$ cat src/rtl/ball_move_pkg.sv
// Shared pong definitions: ball FSM encoding, score limit, direction codes
// and small arithmetic helpers used by the ball mover.
package ball_move_pkg;

    typedef enum logic [1:0] {
        IDLE  = 2'd0,
        MOVE  = 2'd1,
        SCORE = 2'd2
    } ball_state_e;

    // A player who reaches this many points ends the game.
    localparam logic [3:0] SCORE_MAX = 4'd9;

    // Direction encodings: column grows to the right, row grows downward.
    localparam logic DIR_RIGHT = 1'b1;
    localparam logic DIR_LEFT  = 1'b0;
    localparam logic DIR_DOWN  = 1'b1;
    localparam logic DIR_UP    = 1'b0;

    // Absolute row distance computed in signed 13 bits so that rows near 0
    // never wrap to a huge unsigned value.
    function automatic logic [12:0] row_dist(input logic [11:0] a, input logic [11:0] b);
        logic signed [12:0] d;
        d = $signed({1'b0, a}) - $signed({1'b0, b});
        return d[12] ? 13'(-d) : 13'(d);
    endfunction

    // Score increment that sticks at the game-ending limit.
    function automatic logic [3:0] sat_inc(input logic [3:0] s);
        return (s >= SCORE_MAX) ? s : s + 4'd1;
    endfunction

endpackage

$ cat src/rtl/ball_move_tick_gen.sv
// Free-running prescaler: emits a one-cycle tick every STEP_DIV clocks.
module tick_gen #(
    parameter int STEP_DIV = 50000
) (
    input  logic clk,
    input  logic rst_n,
    output logic tick
);

    localparam int CW = (STEP_DIV > 1) ? $clog2(STEP_DIV) : 1;
    localparam logic [CW-1:0] LAST = CW'(STEP_DIV - 1);

    logic [CW-1:0] count_reg;

    assign tick = (count_reg == LAST);

    // Count up to STEP_DIV-1, then wrap to 0 on the tick cycle.
    always_ff @(posedge clk) begin
        if (!rst_n) begin
            count_reg <= '0;
        end else if (tick) begin
            count_reg <= '0;
        end else begin
            count_reg <= count_reg + CW'(1);
        end
    end

endmodule

$ cat src/rtl/ball_move.sv
// Pong ball mover: serves from the centre, steps one pixel diagonally per
// tick, bounces off walls and paddles, and keeps the score.
module ball_move #(
    parameter int DISP_COLS     = 800,
    parameter int DISP_ROWS     = 600,
    parameter int PADDLE_HEIGHT = 44,
    parameter int PADDLE_WIDTH  = 12,
    parameter int BALL_SIZE     = 8,
    parameter int PADDLE_COL_L  = 20,
    parameter int PADDLE_COL_R  = 780,
    parameter int STEP_DIV      = 50000
) (
    input  logic        clk,
    input  logic        rst_n,
    input  logic        serve,
    input  logic [11:0] left_paddle_row,
    input  logic [11:0] right_paddle_row,
    output logic [11:0] ball_row,
    output logic [11:0] ball_col,
    output logic        ball_active,
    output logic [3:0]  score_left,
    output logic [3:0]  score_right,
    output logic        game_over
);

    import ball_move_pkg::*;

    localparam int HALF_BALL = BALL_SIZE / 2;

    localparam logic [11:0] CENTRE_ROW = 12'(DISP_ROWS / 2);
    localparam logic [11:0] CENTRE_COL = 12'(DISP_COLS / 2);
    localparam logic [11:0] ROW_TOP    = 12'(HALF_BALL);
    localparam logic [11:0] ROW_BOT    = 12'(DISP_ROWS - 1 - HALF_BALL);
    localparam logic [11:0] COL_LEFT   = 12'(HALF_BALL);
    localparam logic [11:0] COL_RIGHT  = 12'(DISP_COLS - 1 - HALF_BALL);
    // Ball centre column at which its edge touches a paddle face.
    localparam logic [11:0] LPAD_HIT_COL = 12'(PADDLE_COL_L + PADDLE_WIDTH / 2 + HALF_BALL);
    localparam logic [11:0] RPAD_HIT_COL = 12'(PADDLE_COL_R - PADDLE_WIDTH / 2 - HALF_BALL);
    // Largest centre-to-centre row distance that still counts as a hit.
    localparam logic [12:0] PADDLE_REACH = 13'(PADDLE_HEIGHT / 2 + HALF_BALL);

    ball_state_e state_reg, state_next;
    logic [11:0] ball_row_reg, ball_row_next;
    logic [11:0] ball_col_reg, ball_col_next;
    logic        dir_x_reg, dir_x_next;
    logic        dir_y_reg, dir_y_next;
    logic        serve_dir_reg, serve_dir_next;
    logic [3:0]  score_left_reg, score_left_next;
    logic [3:0]  score_right_reg, score_right_next;
    logic        tick;
    logic        hit_left, hit_right;

    tick_gen #(
        .STEP_DIV(STEP_DIV)
    ) u_tick_gen (
        .clk  (clk),
        .rst_n(rst_n),
        .tick (tick)
    );

    assign hit_left  = (dir_x_reg == DIR_LEFT) && (ball_col_reg == LPAD_HIT_COL) &&
                       (row_dist(ball_row_reg, left_paddle_row) <= PADDLE_REACH);
    assign hit_right = (dir_x_reg == DIR_RIGHT) && (ball_col_reg == RPAD_HIT_COL) &&
                       (row_dist(ball_row_reg, right_paddle_row) <= PADDLE_REACH);

    assign ball_row    = ball_row_reg;
    assign ball_col    = ball_col_reg;
    assign ball_active = (state_reg == MOVE);
    assign score_left  = score_left_reg;
    assign score_right = score_right_reg;
    assign game_over   = (score_left_reg == SCORE_MAX) || (score_right_reg == SCORE_MAX);

    // State and datapath registers; reset drops any ball in flight.
    always_ff @(posedge clk) begin
        if (!rst_n) begin
            state_reg       <= IDLE;
            ball_row_reg    <= CENTRE_ROW;
            ball_col_reg    <= CENTRE_COL;
            dir_x_reg       <= DIR_RIGHT;
            dir_y_reg       <= DIR_DOWN;
            serve_dir_reg   <= DIR_RIGHT;
            score_left_reg  <= 4'd0;
            score_right_reg <= 4'd0;
        end else begin
            state_reg       <= state_next;
            ball_row_reg    <= ball_row_next;
            ball_col_reg    <= ball_col_next;
            dir_x_reg       <= dir_x_next;
            dir_y_reg       <= dir_y_next;
            serve_dir_reg   <= serve_dir_next;
            score_left_reg  <= score_left_next;
            score_right_reg <= score_right_next;
        end
    end

    // Next-state logic: serve, per-tick step with reflections, scoring.
    always_comb begin
        state_next       = state_reg;
        ball_row_next    = ball_row_reg;
        ball_col_next    = ball_col_reg;
        dir_x_next       = dir_x_reg;
        dir_y_next       = dir_y_reg;
        serve_dir_next   = serve_dir_reg;
        score_left_next  = score_left_reg;
        score_right_next = score_right_reg;

        case (state_reg)
            IDLE: begin
                ball_row_next = CENTRE_ROW;
                ball_col_next = CENTRE_COL;
                if (serve && !game_over) begin
                    state_next     = MOVE;
                    dir_x_next     = serve_dir_reg;
                    dir_y_next     = DIR_DOWN;
                    serve_dir_next = ~serve_dir_reg;
                end
            end

            MOVE: begin
                if (tick) begin
                    if ((dir_x_reg == DIR_LEFT) && (ball_col_reg <= COL_LEFT)) begin
                        score_right_next = sat_inc(score_right_reg);
                        state_next       = SCORE;
                    end else if ((dir_x_reg == DIR_RIGHT) && (ball_col_reg >= COL_RIGHT)) begin
                        score_left_next = sat_inc(score_left_reg);
                        state_next      = SCORE;
                    end else begin
                        // Wall and paddle reflections are independent, so a
                        // corner hit flips both before this tick's step.
                        if ((dir_y_reg == DIR_UP) && (ball_row_reg <= ROW_TOP)) begin
                            dir_y_next = DIR_DOWN;
                        end else if ((dir_y_reg == DIR_DOWN) && (ball_row_reg >= ROW_BOT)) begin
                            dir_y_next = DIR_UP;
                        end
                        if (hit_left) begin
                            dir_x_next = DIR_RIGHT;
                        end else if (hit_right) begin
                            dir_x_next = DIR_LEFT;
                        end
                        ball_row_next = (dir_y_next == DIR_DOWN) ? ball_row_reg + 12'd1
                                                                 : ball_row_reg - 12'd1;
                        ball_col_next = (dir_x_next == DIR_RIGHT) ? ball_col_reg + 12'd1
                                                                  : ball_col_reg - 12'd1;
                    end
                end
            end

            SCORE: begin
                ball_row_next = CENTRE_ROW;
                ball_col_next = CENTRE_COL;
                state_next    = IDLE;
            end

            default: begin
                state_next = IDLE;
            end
        endcase
    end

endmodule

$ cat config.mk
export PLATFORM = ihp-sg13g2
export DESIGN_NAME = ball_move
export DESIGN_NICKNAME = d
export VERILOG_FILES = /design/src/rtl/ball_move_pkg.sv /design/src/rtl/ball_move_tick_gen.sv /design/src/rtl/ball_move.sv
export SDC_FILE = /design/constraint.sdc
export NUM_CORES = 1
export LEC_CHECK = 0
export ABC_AREA = 1
export BUFFER_PORTS_ARGS = -buffer_cell sg13g2_buf_2
export CAP_MARGIN = 20
export CORE_MARGIN = 25
export CORE_UTILIZATION = 30
export CTS_BUF_LIST = sg13g2_buf_8
export DETAILED_ROUTE_END_ITERATION = 10
export GPL_ROUTABILITY_DRIVEN = 1
export SLEW_MARGIN = 20
export SYNTH_ARGS = -nofsm -noshare
export SYNTH_HDL_FRONTEND = slang
export SYNTH_SLANG_ARGS = --single-unit
$ cat constraint.sdc
create_clock -name clk -period 2.7 [get_ports clk]
set_input_delay 0.135 -clock clk [delete_from_list [all_inputs] [get_ports clk]]
set_output_delay 0.135 -clock clk [all_outputs]
set_load 0.005 [all_outputs]
==> flow_summary_export.csv, run 1 <==
group,metric,value,unit
run_status,status,"finished, violations left",
run_status,violations,"negative setup slack",
layout,final_nets,1005,
clock_network,clock-root-buffer,"buf_8",
worst_setup_path,slowest_delay,0.21,ns
drt,vias,4997,
floorplan,core-area,27070,µm²
floorplan,io_pins,61,
worst_setup_path,cp.required,2.76,ns
worst_setup_path,arrival,2.89,ns
floorplan,die_h,217.4,µm
clock_network,cts_buffer_depth,2,
worst_setup_path,critPathBufInv,3,
floorplan,core.rowCount,43,
worst_setup_path,end_kind,"flip-flop",
power_and_ir_drop,total_leakage_power,1061,nW
worst_setup_path,start_kind,"flip-flop",
min_path,worstHoldStart,"rst_n",
timing,drv_fanout,0,
global_routing,grt_util_all_layers,0.05227,
drt,wl,18820,µm
layout,fill_cells,1802,
worst_setup_path,ff2ff_path_depth,32,
layout,final_cell_mix,"143 x buf_1, 125 x nand2_1, 97 x inv_1",
drt,drc,0,
timing,period_minus_slack,2.830,ns
place,gp_congestion,0.4792,
timing,slew_headroom,0.8387,
layout,drive_above_1_share,0.1512,
timing,slew_viol_final,0,
synth,ys_types,31,
power_and_ir_drop,powerDensity,192.1,nW/µm²
layout,post-route-cell-area,10630,µm²
global_routing,gr-total-overflow,0,
timing,worst_pin_slew,0.4045,ns
global_routing,antenna_found_initial,0,
min_path,whs_endpoint,"dir_y_reg",
layout,largest_reg_flops,16,
synth,yosysWarnings,1,
clock_network,clk_pin_slew_worst_paths,0.03,ns
worst_setup_path,critPathTopFamily,"simple AND/OR/NAND/NOR gates",
synth,synthCells,727,
timing,skew,0.003057,ns
floorplan,die_w,217.4,µm
place,placed_area,9765,µm²
floorplan,taps,0,
worst_setup_path,slowest_stage,"dfrbpq_2",
layout,fin_cells,979,
min_path,hold_class,"primary input to flip-flop",
synth,yosys.area.top_type_share,0.3088,
timing,hold_viol_final,0,
place,portBuffers,60,
timing,setup_slack,-0.1301,ns
worst_setup_path,r2r_start,"ball_row[1]",
synth,synth-seq-cells,53,
synth,avgSynthCellArea,11.57,µm²
worst_setup_path,worstSetupPathType,"flip-flop to flip-flop",
drt,vias_per_cell,5.104,
flow_run,drv_cap,0,
layout,syn_to_final_growth,26.39,%
floorplan,start_util,0.3106,
drt,detail-route-antenna-nets,0,
drt,avgRoutedWirePerCell,19.23,µm
layout,fin_util,0.3925,
clock_network,clk_latency,0.18,ns
worst_setup_path,r2r_slack,-0.13,ns
timing,max_freq,0.3533,GHz
clock_network,cts_tree,"done",
clock_network,cts_buffers,9,
drt,drtIter0Drc,215,
synth,syn_area,8408,µm²
floorplan,die_area,47270,µm²
synth,ys_seq_area_frac,0.3088,
drt,firstDrtPassIters,4,
clock_network,cts-htree-levels,3,
clock_network,clock-sinks,53,
place,dpl.hpwl,15040,µm
worst_setup_path,cp_max_fo,7,
layout,num_antenna_cells,0,
synth,yosysTopAreaCell,"dfrbpq_1",
synth,synth_area_leaders,"dfrbpq_1 31%, nand2_1 13%, xnor2_1 7.1%",
timing,finalSetupViolCount,5,
timing,post-route-period-util,1.048,
power_and_ir_drop,ir_drop,0.002843,V
worst_setup_path,cpMostUsedCell,"nand2_2",
timing,rsz0062_at_grt,"yes",
place,dpl.cell_count,907,
layout,final_common_cell,"buf_1",
global_routing,grt_pass1_wl,29480,µm
worst_setup_path,r2r-end,"ball_col[10]",
global_routing,grt_pass1_vias,4899,
global_routing,grt_max_degree,9,
min_path,hold_depth,2,
[worst max path at each step]
stage	start	endpoint	cells after the start
2_1_floorplan	ball_row[0]	ball_col[10]	33
3_3_place_gp	ball_row[1]	ball_col[10]	29
3_5_place_dp	ball_row[1]	ball_col[10]	29
4_1_cts	ball_row[1]	ball_col[10]	33
5_1_grt	ball_row[1]	ball_col[10]	35
6_report	ball_row[1]	ball_col[10]	32
[where the power goes]
| part | switching [mW] | total (mW) | internal [mW] |
|---|---|---|---|
| sequential | 0.0150 | 1.09 | 1.07 |
| combinational | 0.284 | 0.503 | 0.219 |
| clock | 0.199 | 0.449 | 0.249 |
[layout make-up]
cell class                      instances  area (µm²)  share of cell area
Tie cell                               53       384.7             0.03620
Inverter                               98       547.9             0.05156
Sequential cell                        53        2602              0.2448
Clock inverter                          3       16.33            0.001537
Timing Repair Buffer                  213        1702              0.1602
Multi-Input combinational cell        550        5162              0.4857
Clock buffer                            9       212.3             0.01998
[stage by stage]
stage               hold slack [ns]  setup slack (ns)  total power, mW  setup TNS, ns
global route                 0.1752           -0.4244            2.149         -2.677
CTS                          0.1622          -0.09299            2.035        -0.2475
detailed placement           0.2630           -0.1946            1.545        -0.4986
global placement             0.2607          -0.06834            1.541        -0.1683
floorplan                    0.2456           0.04136            1.409              0
finish                       0.1683           -0.1301            2.042        -0.4928
[kinds of logic (layout without fill, tap and decap cells)]
logic type                after synthesis  count (layout)  share of synthesized area
AOI/OAI and AO/OA                     117             117                     0.1329
xor gates and xnor gates               52              52                    0.08977
buffers and inverters                 123             323                    0.09344
DFF                                    53              53                     0.3088
other                                   1              53                  0.0008632
and+or+nand+nor                       381             381                     0.3742
[synthesized netlist by cell type]
cell type	instances
nor2_2	4
a21o_1	7
inv_2	2
buf_2	3
tiehi	1
dfrbpq_1	53
or2_1	1
nand3_1	47
nand4_1	6
nand2b_1	22
nor3_1	32
buf_4	1
inv_1	95
inv_4	1
nor4_1	3
nor2b_1	17
xor2_1	11
xnor2_1	41
a21oi_1	57
a21oi_2	3
and2_1	1
buf_1	18
nand2_1	148
nand2_2	17
nor3_2	1
buf_8	3
or4_1	1
o21ai_1	42
nor2_1	74
a22oi_1	8
nand3b_1	7
[repair_timing]
| item | 4_1_cts | 5_1_grt |
|---|---|---|
| pin swaps | 27 | 25 |
| hold buffers | 0 | 0 |
| endpoints found under the hold margin | 0 | 0 |
| setup endpoints to repair | 7 | 13 |
| resized for setup | 25 | 24 |
| setup buffers | 54 | 14 |
[layer usage]
metal	wire length, µm	vias up	part of all wire	track usage
Metal1	-	2807	-	-
Metal3	7932	83	0.42	0.08060
Metal2	10340	2107	0.55	0.1327
Metal5	0	-	0	0
Metal4	554	0	0.029	0.001468
No activity file was read; power rests on OpenSTA's default activity.
==> run 2: changes to the inputs <==
SETUP_SLACK_MARGIN = 0.3   (was default)
==> flow_summary_export.csv, run 2 (same netlist as run 1, synthesis figures left out) <==
group,metric,value,unit
run_status,status,"finished, violations left",
run_status,violations,"negative setup slack",
flow_run,drv_cap,0,
timing,rsz0062_at_grt,"yes",
floorplan,die_w,217.4,µm
layout,final_common_cell,"buf_1",
timing,drv_fanout,0,
global_routing,grt_pass1_vias,4988,
worst_setup_path,cpMostUsedCell,"buf_1",
clock_network,clock-root-buffer,"buf_8",
drt,avgRoutedWirePerCell,19.17,µm
floorplan,die_h,217.4,µm
place,placed_area,9850,µm²
timing,max_freq,0.3444,GHz
worst_setup_path,arrival,2.96,ns
drt,vias_per_cell,5.063,
power_and_ir_drop,total_leakage_power,1064,nW
timing,slew_headroom,0.8472,
timing,skew,0.003759,ns
worst_setup_path,slowest_delay,0.19,ns
power_and_ir_drop,clkPwrFrac,0.224,
timing,worst_pin_slew,0.3832,ns
global_routing,antenna_found_initial,0,
clock_network,cts-htree-levels,3,
timing,post-route-period-util,1.076,
floorplan,start_util,0.3106,
worst_setup_path,critPathTopFamily,"simple AND/OR/NAND/NOR gates",
place,dpl.hpwl,14980,µm
power_and_ir_drop,pwr-share-comb,0.246,
drt,top_layer,"Metal4",
clock_network,cts_buffers,9,
layout,num_antenna_cells,0,
drt,routed-wl-metal3,7956,µm
drt,dr_wl_metal4,577,µm
timing,slew_viol_final,0,
clock_network,clk_pin_slew_worst_paths,0.03,ns
min_path,whs_endpoint,"dir_y_reg",
timing,setup_tns,-0.9708,ns
worst_setup_path,cp_max_fo,7,
min_path,hold_class,"primary input to flip-flop",
min_path,hold_depth,2,
worst_setup_path,r2r_start,"ball_row[1]",
place,portBuffers,60,
worst_setup_path,r2r-end,"ball_col[8]",
floorplan,io_pins,61,
layout,final_nets,1007,
global_routing,grt_max_degree,9,
layout,final_cell_mix,"139 x buf_1, 137 x nand2_1, 102 x inv_1",
timing,setup_slack,-0.2039,ns
floorplan,taps,0,
power_and_ir_drop,powerDensity,192.6,nW/µm²
global_routing,grt_pass1_wl,29800,µm
clock_network,clock-sinks,53,
drt,drc,0,
drt,firstDrtPassIters,4,
power_and_ir_drop,p_sw_frac,0.2449,
layout,multi_input_area,5126,µm²
timing,hold_viol_final,0,
global_routing,grt_util_all_layers,0.05266,
drt,wl,18880,µm
timing,finalSetupViolCount,7,
worst_setup_path,ff2ff_path_depth,31,
worst_setup_path,slowest_stage,"dfrbpq_2",
worst_setup_path,r2r_slack,-0.20,ns
worst_setup_path,start_kind,"flip-flop",
drt,drtIter0Drc,216,
floorplan,core-area,27070,µm²
clock_network,cts_buffer_depth,2,
layout,post-route-cell-area,10660,µm²
min_path,worstHoldStart,"rst_n",
clock_network,ctsHoldBuffers,0,
worst_setup_path,end_kind,"flip-flop",
drt,detail-route-antenna-nets,0,
drt,vias,4987,
floorplan,die_area,47270,µm²
timing,period_minus_slack,2.904,ns
global_routing,gr-total-overflow,0,
clock_network,cts_tree,"done",
layout,drive_above_1_share,0.1421,
layout,largest_reg_flops,16,
layout,syn_to_final_growth,26.80,%
power_and_ir_drop,p_seq_frac,0.530,
worst_setup_path,critPathBufInv,10,
worst_setup_path,cp.required,2.76,ns
layout,seq_area,2600,µm²
worst_setup_path,worstSetupPathType,"flip-flop to flip-flop",
floorplan,core.rowCount,43,
layout,fill_cells,1786,
power_and_ir_drop,ir_drop,0.004655,V
power_and_ir_drop,p_sw,0.5029,mW
drt,wl_metal2,10350,µm
power_and_ir_drop,intPower,1.550,mW
place,gp_congestion,0.4774,
clock_network,clk_latency,0.18,ns
==> run 2: metal layers <==
layer	GRT usage	vias up
Metal3	0.08318	81
Metal4	0	0
Metal1	-	2823
Metal5	0	-
Metal2	0.1326	2083
==> run 2: cell type report <==
| class | count | area share |
|---|---|---|
| flip-flops and latches | 53 | 0.2439 |
| repair buffers | 215 | 0.1649 |
| clock buffers | 9 | 0.01991 |
| clock inverters | 7 | 0.003574 |
| inverters | 98 | 0.05089 |
| multi-input cells | 550 | 0.4808 |
| tie cells | 53 | 0.03608 |
==> run 2: worst reg2reg max path, delay by kind of cell (launching register included) <==
family	cells	stage delay, ns
buffers and inverters	10	0.74
flip-flops	1	0.19
XOR/XNOR	3	0.37
AND/OR/NAND/NOR	11	0.92
AO/OA/AOI/OAI	7	0.56
==> run 2: how the worst max path moves through the flow <==
stage	slack, ns	from	depth (start not counted)	endpoint
3_3_place_gp	-0.13	ball_row[1]	28	ball_col[10]
2_1_floorplan	0.07	ball_row[1]	32	ball_col[10]
5_1_grt	-0.45	ball_row[1]	33	ball_col[8]
4_1_cts	-0.11	ball_row[1]	30	ball_col[10]
3_5_place_dp	-0.17	ball_row[1]	28	ball_col[10]
6_report	-0.20	ball_row[1]	31	ball_col[8]
==> run 2: what timing repair did <==
item                                    in CTS  in global routing
pin swaps                                   11                 16
resized for setup                            8                 31
endpoints found under the setup margin      15                 18
setup buffers                               46                  8
==> run 2: power by group through the flow <==
stage | clock network, mW | logic, mW | registers (mW)
6_report | 0.460 | 0.505 | 1.09
5_1_grt | 0.506 | 0.566 | 1.09
4_1_cts | 0.476 | 0.478 | 1.09
3_5_place_dp | 0 | 0.448 | 1.10
3_3_place_gp | 0 | 0.442 | 1.10
2_1_floorplan | 0 | 0.319 | 1.09
==> run 2: through the flow <==
stage / instances / utilization / hold WS, ns / worst slack, ns / power [mW]
detailed placement: 915 / 0.3639 / 0.2635 / -0.1712 / 1.547
CTS: 977 / 0.3866 / 0.1597 / -0.1149 / 2.043
global route: 985 / 0.3938 / 0.1558 / -0.4534 / 2.163
global placement: 915 / 0.3639 / 0.2627 / -0.1282 / 1.542
finish: 985 / 0.3938 / 0.1533 / -0.2039 / 2.054
floorplan: 779 / - / 0.2456 / 0.07431 / 1.411
